## src/rtl/iob_timer_mc.sv

```systemverilog
// iob_timer_mc: prescaled free-running time base with atomic snapshot and N_CH periodic/one-shot interval channels
module iob_timer_mc #(
  parameter int N_CH = 4,
  parameter int CNT_W = 64,
  parameter int PER_W = 32,
  parameter int PRESC_W = 16,
  parameter int DATA_W = 32,
  parameter int ADDR_W = 5
) (
  input  logic                clk,
  input  logic                rst,
  input  logic                valid,
  input  logic [ADDR_W-1:0]   address,
  input  logic [DATA_W-1:0]   wdata,
  input  logic [DATA_W/8-1:0] wstrb,
  output logic [DATA_W-1:0]   rdata,
  output logic                ready,
  output logic [N_CH-1:0]     irq_vec,
  output logic                interrupt
);
  localparam int NW = CNT_W / 32;
  logic req, wr, wr_ctrl, wr_stat, tick, en, srst_q;
  logic [PRESC_W-1:0] presc, presc_act, pcnt;
  logic [CNT_W-1:0] tbase, snap;
  logic [N_CH-1:0] status, irq_en, ch_en, ch_mode, fire;
  logic [PER_W-1:0] period [N_CH];
  logic [PER_W-1:0] ccnt [N_CH];
  logic [DATA_W-1:0] rd;
  assign req = valid & ~ready;
  assign wr = req & |wstrb;
  assign wr_ctrl = wr && address == ADDR_W'(0);
  assign wr_stat = wr && address == ADDR_W'(2);
  // presc_act holds the limit for the current period; a live PRESC below the count forces an early wrap
  assign tick = en && (pcnt >= presc_act || pcnt > presc);
  always_comb begin
    fire = '0;
    for (int i = 0; i < N_CH; i++)
      fire[i] = tick && ch_en[i] && period[i] != '0 && ccnt[i] == PER_W'(1);
  end
  always_comb begin
    rd = '0;
    if (address == ADDR_W'(0)) rd = DATA_W'(en);
    if (address == ADDR_W'(1)) rd = DATA_W'(presc);
    if (address == ADDR_W'(2)) rd = DATA_W'(status);
    if (address == ADDR_W'(3)) rd = DATA_W'(irq_en);
    for (int w = 0; w < NW; w++)
      if (address == ADDR_W'(4 + w)) rd = snap[32*w +: 32];
    for (int i = 0; i < N_CH; i++) begin
      if (address == ADDR_W'(8 + 2*i)) rd = DATA_W'({ch_mode[i], ch_en[i]});
      if (address == ADDR_W'(9 + 2*i)) rd = DATA_W'(period[i]);
    end
  end
  always_ff @(posedge clk or negedge rst) begin
    if (!rst) begin
      rdata <= '0;
      ready <= 1'b0;
      irq_vec <= '0;
      interrupt <= 1'b0;
      en <= 1'b0;
      srst_q <= 1'b0;
      presc <= '0;
      presc_act <= '0;
      pcnt <= '0;
      tbase <= '0;
      snap <= '0;
      status <= '0;
      irq_en <= '0;
      ch_en <= '0;
      ch_mode <= '0;
      for (int i = 0; i < N_CH; i++) begin
        period[i] <= '0;
        ccnt[i] <= '0;
      end
    end else begin
      ready <= req;
      if (req && !wr) rdata <= rd;
      irq_vec <= status & irq_en;
      interrupt <= |(status & irq_en);
      srst_q <= wr_ctrl & wdata[1];
      if (wr_ctrl) en <= wdata[0];
      if (wr && address == ADDR_W'(1)) presc <= wdata[PRESC_W-1:0];
      if (wr && address == ADDR_W'(3)) irq_en <= wdata[N_CH-1:0];
      status <= srst_q ? '0 : (status & ~(wr_stat ? wdata[N_CH-1:0] : '0)) | fire;
      if (srst_q) begin
        pcnt <= '0;
        presc_act <= presc;
        tbase <= '0;
        snap <= '0;
      end else begin
        if (tick) begin
          pcnt <= '0;
          presc_act <= presc;
          tbase <= tbase + CNT_W'(1);
        end else if (en) pcnt <= pcnt + PRESC_W'(1);
        if (wr_ctrl && wdata[2] && !wdata[1]) snap <= tbase;
      end
      for (int i = 0; i < N_CH; i++) begin
        if (wr && address == ADDR_W'(9 + 2*i)) period[i] <= wdata[PER_W-1:0];
        if (srst_q) begin
          ch_en[i] <= 1'b0;
          ccnt[i] <= '0;
        end else begin
          if (fire[i]) begin
            ccnt[i] <= period[i];
            if (ch_mode[i]) ch_en[i] <= 1'b0;
          end else if (tick && ch_en[i] && period[i] != '0)
            ccnt[i] <= ccnt[i] == '0 ? period[i] : ccnt[i] - PER_W'(1);
          // only a 0->1 enable reloads; rewriting CH_EN=1 keeps the running count
          if (wr && address == ADDR_W'(8 + 2*i)) begin
            ch_en[i] <= wdata[0];
            ch_mode[i] <= wdata[1];
            if (wdata[0] && !ch_en[i]) ccnt[i] <= period[i];
          end
        end
      end
    end
  end
endmodule
```

## config.mk

```make
export PLATFORM = asap7
export DESIGN_NAME = iob_timer_mc
export DESIGN_NICKNAME = d
export VERILOG_FILES = /design/src/rtl/iob_timer_mc.sv
export SDC_FILE = /design/constraint.sdc
export NUM_CORES = 1
export LEC_CHECK = 0
export CORE_ASPECT_RATIO = 1.5
export CORE_MARGIN = 0.75
export CORE_UTILIZATION = 30
export CORNER = TC
export DETAILED_ROUTE_END_ITERATION = 8
export DONT_BUFFER_PORTS = 1
export GPL_TIMING_DRIVEN = 0
export PLACE_DENSITY_LB_ADDON = 0.3
export SETUP_SLACK_MARGIN = 15.0
export SKIP_CTS_REPAIR_TIMING = 1
export SYNTH_ARGS = -nofsm -noshare
export SYNTH_HDL_FRONTEND = slang
export SYNTH_SLANG_ARGS = --single-unit
```

## constraint.sdc

```tcl
# times in ps, capacitances in fF
create_clock -name clk -period 640 [get_ports clk]
set_input_delay 96 -clock clk [delete_from_list [all_inputs] [get_ports clk]]
set_output_delay 96 -clock clk [all_outputs]
set_load 2 [all_outputs]
```

==> impl_metrics.py, run 1 <==
metrics = {
    "synth": {
        "syn_inst": 3012,
        "synth.distinct_cells": 42,
        "syn-cell-area_um2": 432.9,
        "seq_area_frac_synth_pct": 42.73,
        "ys_ff_latch": 488,
        "yosys_warnings": 1,
        "syn_avg_cell_area_um2": 0.1437,
    },
    "route": {
        "routed_wl_um": 16160,
        "firstDrtPassIters": 6,
        "ant_nets": 0,
        "wl_m3_um": 8686,
        "vias": 35500,
        "drt-wirelength-per-cell_um": 4.054,
        "drt_iter0_drc": 1037,
        "drt-m2-wl_um": 4918,
        "drc": 0,
        "wl_m4_um": 1594,
        "avgViaCountPerCell": 8.907,
    },
    "setup_path": {
        "cp-start-kind": "flop",
        "cp.required_ps": 708,
        "critical_path_class": "reg -> reg",
        "reg2reg_from": "pcnt[10]",
        "critPathCaptureType": "flop",
        "rr_endpoint": "pcnt[12]",
        "ff2ff_setup_slack_ps": 68,
        "critical_path.max_fanout": 10,
        "reg2reg_depth": 11,
        "arrival_ps": 641,
    },
    "layout": {
        "syn_to_final_growth_pct": 11.79,
        "n_fill_cell": 6869,
        "diodes": 0,
        "multi_input_comb_area_um2": 220.3,
        "final_net_count": 3580,
        "postLayoutCellArea_um2": 484.0,
        "drive_above_1_share_pct": 22.87,
        "regArea_um2": 185.0,
    },
    "worst_hold_path": {
        "holdCritStartpoint": "wdata[8]",
        "hold_depth": 1,
        "min_to": "period[104]",
        "hp-class": "in -> reg",
    },
    "sta": {
        "fmax_mhz": 1747,
        "tns_ps": 0,
        "setup_viol": 0,
        "worst_slew_margin_rel_pct": 23.34,
        "rsz0062_at_grt": "no",
        "skew_ps": 11.78,
        "finalCritPeriodShare_pct": 89.43,
        "slew_viol_final": 0,
        "max_slew.worst_pin.slew_ps": 245.3,
        "finalHoldViolCount": 0,
        "period_minus_slack_ps": 572.3,
    },
    "placement": {
        "dp_hpwl_um": 12320,
        "io_buffers": 0,
        "place_congestion": 0.6503,
        "dpl-instance-area_um2": 468.1,
    },
    "global_route": {
        "overflow": 0,
        "grt_start_max_net_pins": 212,
        "grt_first_pass_wirelength_um": 21820,
        "track_usage_pct": 11.89,
        "grt_pass1_vias": 30050,
    },
    "cts": {
        "cts_tree": "built",
        "cts.sinks": 488,
        "numCtsBuffers": 27,
        "clkTransAtPathRegs_ps": 24,
        "worstSkewPairLatency_ps": 93,
        "clockBufferDepth": 3,
        "cts_htree_levels": 1,
        "cts_root_buf": "BUFx16f",
    },
    "die": {
        "rows": 172,
        "pin_count": 82,
        "dieArea_um2": 1561,
        "die_h_um": 48.02,
        "start_util_pct": 30.07,
        "coreArea_um2": 1439,
        "fp.dieW_um": 32.52,
    },
    "power_and_ir_drop": {
        "p_leak_nw": 356.9,
        "ir_drop_mv": 2.400,
        "p_per_area_nw_per_um2": 5198,
    },
    "status": {
        "outcome": "finished, final reports clean",
    },
    "flow_run": {
        "drv_cap": 0,
    },
}
-- layer usage --
metal / track usage, % / part of all wire [%] / vias up
M1: - / - / 11590
M2: 22.97 / 30 / 20850
M7: 0.3805 / 0.37 / -
M4: 2.916 / 9.9 / 365
M5: 4.195 / 5.4 / 21
M3: 27.05 / 54 / 2663
M6: 0.1462 / 0.22 / 14
-- synth_stat cells (all sizes together) --
cell type	instances	area, um^2
OR4	71	7.246
AO211	2	0.4666
AND5	52	6.065
AO222	1	0.1750
AOI221	8	1.633
OA22	49	7.144
BUF	224	16.49
AO221	11	1.604
NAND3	6	0.9623
OA31	16	3.499
OR3	104	9.098
OA211	82	9.564
AOI21	86	10.03
XNOR2	22	3.528
AND4	123	12.55
AND2	90	7.873
AO21	248	21.70
OA222	15	2.624
INV	252	11.02
OA33	3	0.4374
XOR2	15	2.406
AO31	6	1.400
AO32	75	8.748
AO33	3	0.4374
AOI22	10	1.458
TIEHI	1	0.04374
NOR3	8	1.283
OAI21	62	7.232
NOR2	223	19.51
OR5	15	1.750
DFFASRHQN	488	185.0
AO22	12	1.575
AND3	126	11.02
OA21	171	17.45
OR2	49	4.287
OAI22	130	18.95
NAND2	116	10.15
MAJ	5	0.6561
OA221	4	0.9331
AOI211	28	4.899
-- kinds of logic (layout without fill, tap and decap cells) --
kind of cell / Yosys count / in the layout / synth area share [%]
AOI/OAI and AO/OA: 1022 / 1022 / 28.17
and+or+nand+nor: 983 / 983 / 21.21
DFF: 488 / 488 / 42.73
buffers and inverters: 476 / 532 / 6.355
xor gates and xnor gates: 37 / 37 / 1.371
adders and majority gates: 5 / 5 / 0.1516
other: 1 / 488 / 0.01010
-- report_power, final --
part           total, mW  switching, mW  internal (mW)
Combinational      0.577          0.294          0.283
Clock              0.797          0.348          0.449
Sequential          1.14          0.249          0.892
-- worst max-delay path by stage --
stage                     slack (ps)        end       from  depth (start not counted)
after floorplan                  186  tbase[57]  tbase[28]                         11
after global placement            84   pcnt[12]   pcnt[10]                         11
after detailed placement          84   pcnt[12]   pcnt[10]                         11
after CTS                         76   pcnt[12]   pcnt[10]                         11
after global routing              60   pcnt[12]   pcnt[10]                         11
final                             68   pcnt[12]   pcnt[10]                         11
-- flip-flops by register name (all words and copies together) (netlist names), 16 cells and up --
signal	count
rdata	32
snap	64
period	128
tbase	64
ccnt	128
pcnt	16
presc_act	16
presc	16
-- area by class of cell --
| class | count | share of cell area, % |
|---|---|---|
| Multi-Input combinational cell | 2047 | 45.53 |
| Sequential cell | 488 | 38.22 |
| Tie cell | 488 | 4.411 |
| Buffer | 224 | 3.407 |
| Clock buffer | 40 | 2.639 |
| Tap cell | 431 | 2.597 |
| Inverter | 252 | 2.278 |
| Timing Repair Buffer | 8 | 0.6477 |
| Clock inverter | 8 | 0.2651 |
-- cell usage in the layout, fill, tap and decap left out, types with 116 or more instances in the layout --
| master | synthesis | final |
|---|---|---|
| NOR2x1 | 223 | 223 |
| BUFx2 | 221 | 232 |
| AO21x1 | 248 | 248 |
| NAND2x1 | 116 | 116 |
| OAI22x1 | 130 | 130 |
| INVx1 | 252 | 252 |
| TIEHIx1 | 1 | 488 |
| AND4x1 | 123 | 123 |
| DFFASRHQNx1 | 488 | 488 |
| OA21x2 | 171 | 171 |
| AND3x1 | 126 | 126 |
-- critical path: stages (launching register included) --
cell and delay [ps]:
DFFASRHQNx1 82, INVx1 37, OA22x2 37, AO222x2 41
OA211x2 41, NOR2x1 12, AND4x1 53, BUFx2 57
BUFx2 62, AND2x2 50, AND5x1 45, OA21x2 22
-- metrics by stage --
step                      total power [mW]  util (%)  hold WS (ps)  cells  worst slack, ps
after floorplan                      1.547         -         54.52   3499            185.7
after global placement               1.695     32.43         56.71   3930            83.84
after detailed placement             1.717     32.52         57.61   3933            84.21
after CTS                            2.497     33.49        -1.664   3981            75.99
after global routing                 2.565     33.62         1.232   3986            59.87
final                                2.516     33.62         6.695   3986            67.68
No activity file was read; power rests on OpenSTA's default activity.
==> run 2, diff against run 1 <==
Settings changed: CORE_UTILIZATION 30 to 25.
==> impl_metrics.py, run 2 (synthesized netlist as in run 1, its figures left out) <==
metrics = {
    "setup_path": {
        "critical_path.max_fanout": 10,
        "cp-start-kind": "flop",
        "critical_path_class": "reg -> reg",
        "cp.required_ps": 713,
        "critPathCaptureType": "flop",
        "arrival_ps": 643,
    },
    "sta": {
        "skew_ps": 11.34,
        "rsz0062_at_grt": "no",
        "worst_slew_margin_rel_pct": -24.26,
        "finalCritPeriodShare_pct": 88.96,
        "tns_ps": 0,
        "setup_viol": 0,
        "hold_ws_ps": -1.435,
        "slew_viol_final": 66,
        "period_minus_slack_ps": 569.3,
        "max_slew.worst_pin.slew_ps": 397.6,
        "fmax_mhz": 1756,
        "worst_slack_ps": 70.65,
        "finalHoldViolCount": 1,
    },
    "power_and_ir_drop": {
        "power_frac_comb_pct": 22.8,
        "total_power_mw": 2.537,
        "power_frac_seq_pct": 45.1,
        "ir_drop_mv": 2.355,
        "p_sw_uw": 907.2,
        "p_leak_nw": 356.4,
        "p_per_area_nw_per_um2": 5230,
        "power.internal_mw": 1.630,
        "p_clk_share_pct": 32.1,
        "switching_share_pct": 35.76,
    },
    "status": {
        "failed_checks": "negative hold slack, max-slew violations",
        "outcome": "finished, violations left",
    },
    "route": {
        "drc": 0,
        "avgViaCountPerCell": 8.832,
        "routed_wl_um": 16860,
        "firstDrtPassIters": 5,
        "drt_iter0_drc": 948,
        "ant_nets": 0,
        "vias": 35540,
        "drt-wirelength-per-cell_um": 4.190,
    },
    "cts": {
        "cts_htree_levels": 1,
        "clockBufferDepth": 3,
        "worstSkewPairLatency_ps": 91,
        "cts_tree": "built",
        "cts_root_buf": "BUFx16f",
        "numCtsBuffers": 26,
        "cts.sinks": 488,
        "clkTransAtPathRegs_ps": 19,
    },
    "layout": {
        "syn_to_final_growth_pct": 12.06,
        "mostFrequentLayoutCells": "DFFASRHQNx1 (488), TIEHIx1 (488), INVx1 (252)",
        "diodes": 0,
        "final_net_count": 3578,
        "top_regs": "ccnt: 128 flops, period: 128 flops",
        "drive_above_1_share_pct": 22.83,
        "fin_cells": 4024,
        "n_fill_cell": 8049,
    },
    "placement": {
        "io_buffers": 0,
        "dp_hpwl_um": 12840,
        "dpl_worst_slack_ps": 74.84,
        "dpl.cell_count": 3973,
        "place_congestion": 0.6260,
    },
    "die": {
        "die_h_um": 52.46,
        "rows": 188,
        "coreArea_um2": 1724,
        "dieArea_um2": 1861,
        "pin_count": 82,
        "start_util_pct": 25.11,
        "fp.dieW_um": 35.48,
    },
    "global_route": {
        "track_usage_pct": 10.38,
        "grt_first_pass_wirelength_um": 22460,
        "grt_pass1_vias": 29630,
        "overflow": 0,
        "grt_start_max_net_pins": 165,
    },
    "flow_run": {
        "drv_cap": 0,
    },
    "worst_hold_path": {
        "hp-class": "in -> async",
    },
}
-- run 2: cell count changes in the layout (fill, tap and decap cells not counted), sizes merged --
cell     change
CKINVDC      +1
INV          +5
BUF          -8
-- run 2: cell type report --
cell class / count / area [um^2] / area share, %
plain buffers: 224 / 16.49 / 3.399
flip-flops and latches: 488 / 185.0 / 38.14
tie cells: 488 / 21.35 / 4.400
well taps: 471 / 13.73 / 2.831
inverters: 252 / 11.02 / 2.272
clock buffers: 33 / 12.57 / 2.591
multi-input cells: 2047 / 220.3 / 45.42
repair buffers: 7 / 2.435 / 0.5019
clock inverters: 14 / 2.158 / 0.4448
-- run 2: final timing paths --
kind / startpoint / end / slack (ps) / cells past startpoint
setup / recovery: pcnt[10] / pcnt[12] / 71 / 11
hold / removal: rst / presc[7] / -1 / 1
setup reg to reg: pcnt[10] / pcnt[12] / 71 / 11
hold reg to reg: snap[13] / snap[13] / 58 / 1
max in group asynchronous: rst / ccnt[123] / 363 / 3
min in group clk: wdata[9] / presc[9] / 9 / 1
-- run 2: critical path, stage by stage, from the launching register on --
cell and delay [ps]:
DFFASRHQNx1 78, INVx1 35, OA22x2 36, AO222x2 41
OA211x2 41, NOR2x1 12, AND4x1 56, BUFx2 56
BUFx2 64, AND2x2 52, AND5x1 46, OA21x2 23
-- run 2: power by group through the flow --
| stage | sequential (mW) | clock (mW) | combinational (mW) |
|---|---|---|---|
| after floorplan | 1.06 | 0 | 0.487 |
| after global placement | 1.16 | 0 | 0.546 |
| after detailed placement | 1.15 | 0 | 0.569 |
| after CTS | 1.14 | 0.815 | 0.570 |
| after global routing | 1.15 | 0.839 | 0.605 |
| final | 1.14 | 0.814 | 0.579 |
-- run 2: metal layers --
| metal | part of all wire (%) | wire (um) | vias to the layer above | GRT usage [%] |
|---|---|---|---|---|
| M1 | - | - | 11590 | - |
| M2 | 31 | 5278 | 20850 | 20.31 |
| M3 | 53 | 8889 | 2720 | 23.16 |
| M4 | 10 | 1743 | 376 | 2.940 |
| M5 | 5.6 | 948 | 6 | 3.868 |
| M6 | 0 | 0 | 2 | 0 |
| M7 | 0 | 0 | - | 0 |
-- run 2: stage by stage --
step	utilization (%)	instance area (um^2)
after floorplan	-	454.2
after global placement	27.14	467.9
after detailed placement	27.22	469.2
after CTS	28.07	484.0
after global routing	28.14	485.1
final	28.14	485.1
